--- src/rtl/hart_pkg.sv ---
// Shared types and constants for the heartbeat stress classifier:
// FSM states, class thresholds and the average-to-level mapping.
package hart_pkg;

  typedef enum logic [1:0] {
    IDLE  = 2'd0,
    ARMED = 2'd1,
    FILL  = 2'd2,
    TRACK = 2'd3
  } hart_state_e;

  localparam logic [15:0] THR_1 = 16'd1000;
  localparam logic [15:0] THR_2 = 16'd857;
  localparam logic [15:0] THR_3 = 16'd750;
  localparam logic [15:0] THR_4 = 16'd667;
  localparam logic [15:0] THR_5 = 16'd600;
  localparam logic [15:0] THR_6 = 16'd500;

  localparam logic [2:0] STATUS_NONE = 3'd0;
  localparam int         AVG_DEPTH   = 4;

  // Longer average interval means a slower heart rate, hence a lower stress level.
  function automatic logic [2:0] classify(input logic [15:0] avg);
    logic [2:0] lvl;
    if (avg >= THR_1) begin
      lvl = 3'd1;
    end else if (avg >= THR_2) begin
      lvl = 3'd2;
    end else if (avg >= THR_3) begin
      lvl = 3'd3;
    end else if (avg >= THR_4) begin
      lvl = 3'd4;
    end else if (avg >= THR_5) begin
      lvl = 3'd5;
    end else if (avg >= THR_6) begin
      lvl = 3'd6;
    end else begin
      lvl = 3'd7;
    end
    return lvl;
  endfunction

endpackage

--- src/rtl/pulse_sync_edge.sv ---
// Two-flop synchronizer for an asynchronous level input followed by a
// registered one-clock rising-edge pulse (pulse rises on the 3rd clock edge).
module pulse_sync_edge (
  input  logic clk,
  input  logic rst,
  input  logic din,
  output logic pulse
);

  logic s1_r;
  logic s2_r;
  logic s3_r;

  // Synchronizer chain and edge-detect register.
  always_ff @(posedge clk or posedge rst) begin
    if (rst) begin
      s1_r  <= 1'b0;
      s2_r  <= 1'b0;
      s3_r  <= 1'b0;
      pulse <= 1'b0;
    end else begin
      s1_r  <= din;
      s2_r  <= s1_r;
      s3_r  <= s2_r;
      pulse <= s2_r & ~s3_r;
    end
  end

endmodule

--- src/rtl/hart_stress_classifier.sv ---
// Measures heartbeat intervals in timebase ticks, averages the last four valid
// intervals and maps the average to a 3-bit stress level; detects signal loss.
module hart_stress_classifier
  import hart_pkg::*;
#(
  parameter int CLK_DIV    = 50000,
  parameter int PERIOD_W   = 12,
  parameter int MIN_PERIOD = 250,
  parameter int TIMEOUT    = 3000
) (
  input  logic                clk,
  input  logic                reset,
  input  logic                beat_in,
  output logic [2:0]          status,
  output logic                status_valid,
  output logic                status_upd,
  output logic [PERIOD_W-1:0] avg_period,
  output logic                lost
);

  localparam int                  DIV_W     = (CLK_DIV > 1) ? $clog2(CLK_DIV) : 1;
  localparam logic [DIV_W-1:0]    DIV_LAST  = DIV_W'(CLK_DIV - 1);
  localparam logic [PERIOD_W-1:0] MIN_C     = PERIOD_W'(MIN_PERIOD);
  localparam logic [PERIOD_W-1:0] TIMEOUT_C = PERIOD_W'(TIMEOUT);
  localparam logic [PERIOD_W-1:0] TO_LAST_C = PERIOD_W'(TIMEOUT - 1);
  localparam int                  SUM_W     = PERIOD_W + 2;

  logic                beat_evt_s;
  logic                tick_s;
  logic                timeout_s;
  logic                push_s;
  logic                clr_s;
  logic                cnt_clr_s;
  logic                track_push_s;
  hart_state_e         state_r;
  hart_state_e         state_n_s;
  logic [2:0]          fill_r;
  logic [DIV_W-1:0]    presc_r;
  logic [PERIOD_W-1:0] cnt_r;
  logic [PERIOD_W-1:0] buf_r [AVG_DEPTH];
  logic [SUM_W-1:0]    sum_r;
  logic [PERIOD_W-1:0] avg_s;
  logic                upd_pend_r;
  logic                trk_pend_r;

  pulse_sync_edge u_beat_sync (
    .clk   (clk),
    .rst   (reset),
    .din   (beat_in),
    .pulse (beat_evt_s)
  );

  assign tick_s       = (presc_r == DIV_LAST);
  // The tick that would take cnt to TIMEOUT is the timeout event itself.
  assign timeout_s    = tick_s && (cnt_r == TO_LAST_C) && (state_r != IDLE);
  assign track_push_s = push_s && (state_n_s == TRACK);
  assign avg_s        = sum_r[SUM_W-1:2];

  // Timebase prescaler.
  always_ff @(posedge clk or posedge reset) begin
    if (reset) begin
      presc_r <= '0;
    end else if (tick_s) begin
      presc_r <= '0;
    end else begin
      presc_r <= presc_r + DIV_W'(1);
    end
  end

  // Interval counter; an accepted beat wins over a coincident tick.
  always_ff @(posedge clk or posedge reset) begin
    if (reset) begin
      cnt_r <= '0;
    end else if (cnt_clr_s) begin
      cnt_r <= '0;
    end else if (tick_s && (cnt_r != TIMEOUT_C)) begin
      cnt_r <= cnt_r + PERIOD_W'(1);
    end
  end

  // FSM state and fill-count registers.
  always_ff @(posedge clk or posedge reset) begin
    if (reset) begin
      state_r <= IDLE;
      fill_r  <= 3'd0;
    end else begin
      state_r <= state_n_s;
      if (clr_s) begin
        fill_r <= 3'd0;
      end else if (push_s && (state_r != TRACK)) begin
        fill_r <= fill_r + 3'd1;
      end
    end
  end

  // Next-state logic: timeout has priority, artifacts below MIN_PERIOD are ignored.
  always_comb begin
    state_n_s = state_r;
    push_s    = 1'b0;
    clr_s     = 1'b0;
    cnt_clr_s = 1'b0;
    case (state_r)
      IDLE: begin
        if (beat_evt_s) begin
          cnt_clr_s = 1'b1;
          state_n_s = ARMED;
        end else begin
          state_n_s = IDLE;
        end
      end
      ARMED, FILL, TRACK: begin
        if (timeout_s) begin
          clr_s     = 1'b1;
          cnt_clr_s = beat_evt_s;
          state_n_s = beat_evt_s ? ARMED : IDLE;
        end else if (beat_evt_s && (cnt_r >= MIN_C)) begin
          push_s    = 1'b1;
          cnt_clr_s = 1'b1;
          if (state_r == ARMED) begin
            state_n_s = FILL;
          end else if ((state_r == FILL) && (fill_r == 3'(AVG_DEPTH - 1))) begin
            state_n_s = TRACK;
          end else begin
            state_n_s = state_r;
          end
        end else begin
          state_n_s = state_r;
        end
      end
      default: begin
        state_n_s = IDLE;
      end
    endcase
  end

  // Interval shift buffer with running sum.
  always_ff @(posedge clk or posedge reset) begin
    if (reset) begin
      for (int i = 0; i < AVG_DEPTH; i++) buf_r[i] <= '0;
      sum_r <= '0;
    end else if (clr_s) begin
      for (int i = 0; i < AVG_DEPTH; i++) buf_r[i] <= '0;
      sum_r <= '0;
    end else if (push_s) begin
      buf_r[0] <= cnt_r;
      for (int i = 1; i < AVG_DEPTH; i++) buf_r[i] <= buf_r[i-1];
      sum_r <= sum_r - {2'b00, buf_r[AVG_DEPTH-1]} + {2'b00, cnt_r};
    end
  end

  // Second pipeline stage: average, classification and output pulses.
  always_ff @(posedge clk or posedge reset) begin
    if (reset) begin
      upd_pend_r   <= 1'b0;
      trk_pend_r   <= 1'b0;
      status       <= STATUS_NONE;
      status_valid <= 1'b0;
      status_upd   <= 1'b0;
      avg_period   <= '0;
      lost         <= 1'b0;
    end else begin
      upd_pend_r <= push_s;
      trk_pend_r <= track_push_s;
      lost       <= clr_s;
      status_upd <= 1'b0;
      if (clr_s) begin
        status       <= STATUS_NONE;
        status_valid <= 1'b0;
        avg_period   <= '0;
      end else if (upd_pend_r) begin
        avg_period <= avg_s;
        if (trk_pend_r) begin
          status       <= classify(16'(avg_s));
          status_valid <= 1'b1;
          status_upd   <= 1'b1;
        end
      end
    end
  end

endmodule
--- config.mk ---
export PLATFORM = asap7
export DESIGN_NAME = hart_stress_classifier
export DESIGN_NICKNAME = d
export VERILOG_FILES = /design/src/rtl/hart_pkg.sv /design/src/rtl/pulse_sync_edge.sv /design/src/rtl/hart_stress_classifier.sv
export SDC_FILE = /design/constraint.sdc
export NUM_CORES = 1
export LEC_CHECK = 0
export ABC_CLOCK_PERIOD_IN_PS = 325
export BUFFER_PORTS_ARGS = -buffer_cell BUFx2_ASAP7_75t_R
export CORE_MARGIN = 1
export CORE_UTILIZATION = 45
export CORNER = BC
export CTS_CLUSTER_SIZE = 40
export DETAILED_ROUTE_END_ITERATION = 7
export PLACE_DENSITY = 0.65
export SLEW_MARGIN = 15
export SYNTH_ARGS = -nofsm -noshare
export SYNTH_HDL_FRONTEND = slang
export SYNTH_HIERARCHICAL = 1
export SYNTH_MINIMUM_KEEP_SIZE = 0
export SYNTH_SLANG_ARGS = --single-unit
--- constraint.sdc ---
# times in ps, capacitances in fF
create_clock -name clk -period 325 [get_ports clk]
set_clock_uncertainty 20 [all_clocks]
set_input_delay 97.5 -clock clk [delete_from_list [all_inputs] [get_ports clk]]
set_output_delay 97.5 -clock clk [all_outputs]
set_load 2 [all_outputs]
==> flow_metrics.env <==
export IMPL_cts_sinks=119
export IMPL_hold_class="reg2reg"
export IMPL_start_util_pct=46.1
export IMPL_p_sw_mw=0.256
export IMPL_path_clk_slew_ps=10
export IMPL_placed_area_um2=104
export IMPL_n_antenna_cell=0
export IMPL_violations="setup timing"
export IMPL_ys_ff_latch=119
export IMPL_ys_seq_area_share_pct=48.9
export IMPL_finalHoldViolations=0
export IMPL_syn_area_per_cell_um2=0.154
export IMPL_area_growth_pct=19.1
export IMPL_synth_area_um2=92.2
export IMPL_worstMarginPinSlew_ps=111
export IMPL_synth_xor_area_share_pct=6.78
export IMPL_rsz0062_at_grt="true"
export IMPL_dieArea_um2=266
export IMPL_final_instance_count_excl_fill=891
export IMPL_startpoint_type="flip-flop"
export IMPL_crit_path_max_incr_delay_ps=57
export IMPL_layout_drive_gt1_share_pct=30.0
export IMPL_yosys_warnings=33
export IMPL_drtPass1Iterations=4
export IMPL_tns_ps=-8.15
export IMPL_seq_area_um2=45.1
export IMPL_antenna_left=0
export IMPL_cts_buffer_depth=2
export IMPL_finalWorstSetupSlack_ps=-8.15
export IMPL_grt_overflow=0
export IMPL_ioPinCount=21
export IMPL_r2r_slack_ps=-8
export IMPL_combPwrFrac_pct=3.3
export IMPL_post_route_util_pct=54.9
export IMPL_cts_buffers=17
export IMPL_cp_required_ps=351
export IMPL_cp_max_fo=5
export IMPL_fmax_ghz=3.00
export IMPL_wl_per_cell_um=1.76
export IMPL_power_leakage_nw=60.8
export IMPL_rows=52
export IMPL_drc=0
export IMPL_synth_largest_area_cell="DFFASRHQNx1"
export IMPL_core_um2=200
export IMPL_maxSlewHeadroom_pct=65.4
export IMPL_synthCells=600
export IMPL_grt_max_degree=56
export IMPL_vdd_ir_drop_worst_mv=3.52
export IMPL_path_cells="FAx1, BUFx3, INVx2, FAx1, MAJx2, MAJx2, AND4x1, OR3x1, AO21x1, XOR2x2, OR3x1, AND3x1"
export IMPL_drt_initial_drc_count=202
export IMPL_grt_pass1_vias=5505
export IMPL_period_share_pct=103
export IMPL_p_sw_share_pct=25.6
export IMPL_drv_slew=0
export IMPL_setup_violations=1
export IMPL_synth_area_leaders="DFFASRHQNx1 49%, OAI21x1 8.3%, OR3x1 6.6%"
export IMPL_p_clk_share_pct=65.8
export IMPL_synthSimpleGateAreaFrac_pct=17.5
export IMPL_cts_htree_levels=4
export IMPL_seq_power_share_pct=30.9
export IMPL_stdcell_area_um2=110
export IMPL_synth_top_cell_area_share_pct=48.9
export IMPL_vias_per_cell=6.64
export IMPL_end_kind="flip-flop"
export IMPL_die_x_um=16.3
export IMPL_critPathArrivalTime_ps=359
export IMPL_wl_um=1570
export IMPL_grt_use_total_pct=7.62
export IMPL_cts_root_buf="BUFx4"
export IMPL_outcome="complete, but fails checks"
export IMPL_chipHeight_um=16.3
export IMPL_crit_type="reg2reg"
export IMPL_synth_fa_ha_area_share_pct=4.65
export IMPL_p_per_area_nw_per_um2=9120
export IMPL_cts_tree="done"
export IMPL_clk_latency_ps=62
export IMPL_synth_cell_types=32
export IMPL_port_buffers=20
export IMPL_fin_crit_ps=333
export IMPL_grt_pass1_wl_um=2630
export IMPL_cpMaxStageDelayCell="FAx1"
export IMPL_hpwl_um=1110
export IMPL_synth_compound_area_share_pct=16.2
export IMPL_synth_comb_area_leader="simple AND/OR/NAND/NOR gates"
export IMPL_cap_violations=0
export IMPL_multiInputGateArea_um2=41.7
export IMPL_finalNetCount=790
export IMPL_fillers=1035
export IMPL_dp_cells=851
export IMPL_p_int_mw=0.746
export IMPL_gp_congestion=0.561
export IMPL_vias=5918
==> through the flow <==
stage / hold WS (ps) / setup slack, ps / power (mW)
after floorplan: 10.8 / -31.0 / 0.344
after CTS: 10.9 / -9.02 / 1.01
after detailed placement: 11.6 / -22.2 / 0.349
final: 12.1 / -8.15 / 1.00
after global routing: 11.7 / -18.9 / 1.03
after global placement: 11.7 / -17.6 / 0.349
==> registers in the layout, indices dropped and copies added (netlist names), 2 cells and up <==
register and flops:
presc_r 16, buf_r 48, cnt_r 12, status 3, fill_r 3, state_r 2, sum_r 14, avg_period 12
==> Yosys cell counts <==
master / count
AND2x2: 24
AND2x4: 1
AND3x1: 20
AND4x1: 6
AO21x1: 22
AO21x2: 1
AO221x1: 2
AO32x1: 1
AOI21x1: 6
AOI22x1: 1
BUFx2: 31
BUFx3: 1
DFFASRHQNx1: 119
FAx1: 12
INVx1: 69
INVx4: 1
MAJx2: 14
NAND2x1: 22
NAND3x1: 1
NOR2x1: 6
OA211x2: 26
OA21x2: 6
OAI21x1: 66
OAI22x1: 2
OR2x2: 16
OR3x1: 70
OR3x2: 1
OR4x1: 7
OR5x1: 5
TIEHIx1: 2
XNOR2x2: 18
XOR2x2: 21
==> final timing paths <==
| kind | depth (start not counted) | start | end |
|---|---|---|---|
| min | 1 | u_beat_sync/s1_r$_DFF_PP0_ | u_beat_sync/s2_r$_DFF_PP0_ |
| max | 12 | cnt_r[1]$_DFFE_PP0P_ | sum_r[12]$_DFFE_PP0P_ |
| max in group asynchronous | 3 | reset | buf_r[5]$_DFFE_PP0P_ |
| max reg2reg | 12 | cnt_r[1]$_DFFE_PP0P_ | sum_r[12]$_DFFE_PP0P_ |
| min reg2reg | 1 | u_beat_sync/s1_r$_DFF_PP0_ | u_beat_sync/s2_r$_DFF_PP0_ |
| min in group asynchronous | 2 | reset | u_beat_sync/s1_r$_DFF_PP0_ |
==> power by group through the flow <==
stage	logic (mW)	clock network, mW	registers (mW)
6_report	0.0332	0.659	0.310
2_1_floorplan	0.0276	0	0.317
3_5_place_dp	0.0328	0	0.317
4_1_cts	0.0328	0.666	0.310
3_3_place_gp	0.0325	0	0.317
5_1_grt	0.0359	0.687	0.310
==> critical path: cells and delay by family (launching register included) <==
kind | cells | cell delay [ps]
adder cells (fa/ha/maj) | 4 | 118
AND/OR/NAND/NOR | 4 | 63
flip-flops | 1 | 49
XOR/XNOR | 1 | 25
buffers and inverters | 2 | 25
AO/OA/AOI/OAI | 1 | 17
==> per-layer routing <==
layer | vias up | wire, um | part of all wire, % | GRT usage [%]
M5 | 0 | 19 | 1.2 | 1.78
M3 | 263 | 840 | 54 | 15.9
M1 | 2230 | - | - | -
M4 | 18 | 109 | 6.9 | 2.22
M7 | - | 0 | 0 | 0
M2 | 3407 | 601 | 38 | 17.3
M6 | 0 | 0 | 0 | 0
==> kinds of logic after synthesis <==
logic type,Yosys count
DFF,119
other,2
and+or+nand+nor,179
adders and majority gates,26
xor gates and xnor gates,39
AOI/OAI and AO/OA,133
buffers and inverters,102
==> what timing repair did <==
| item | CTS | global route |
|---|---|---|
| setup buffers | 3 | 6 |
| gates resized for setup | 1 | 2 |
| hold buffers | 0 | 0 |
| setup endpoints to repair | 1 | 4 |
| pin swaps | 4 | 6 |
==> cells in the final DEF, fill, tap and decap left out, types with 12 or more instances in the layout <==
cell type,count
AND2x2,23
AND3x1,20
AO21x1,20
BUFx10,16
BUFx2,21
BUFx3,45
DFFASRHQNx1,119
FAx1,12
INVx1,67
MAJx2,14
NAND2x1,21
OA211x2,26
OAI21x1,66
OR2x2,16
OR3x1,70
TIEHIx1,119
XNOR2x2,18
XOR2x2,21
==> cell type report <==
class	count	share of cell area, %
clock buffer	26	4.56
multi-input combinational	377	38.0
clock inverter	5	0.345
tie	119	4.74
sequential	119	41.1
tap	104	2.76
timing repair buffer	71	5.71
inverter	70	2.85
Power figures use the tool's default switching activity.
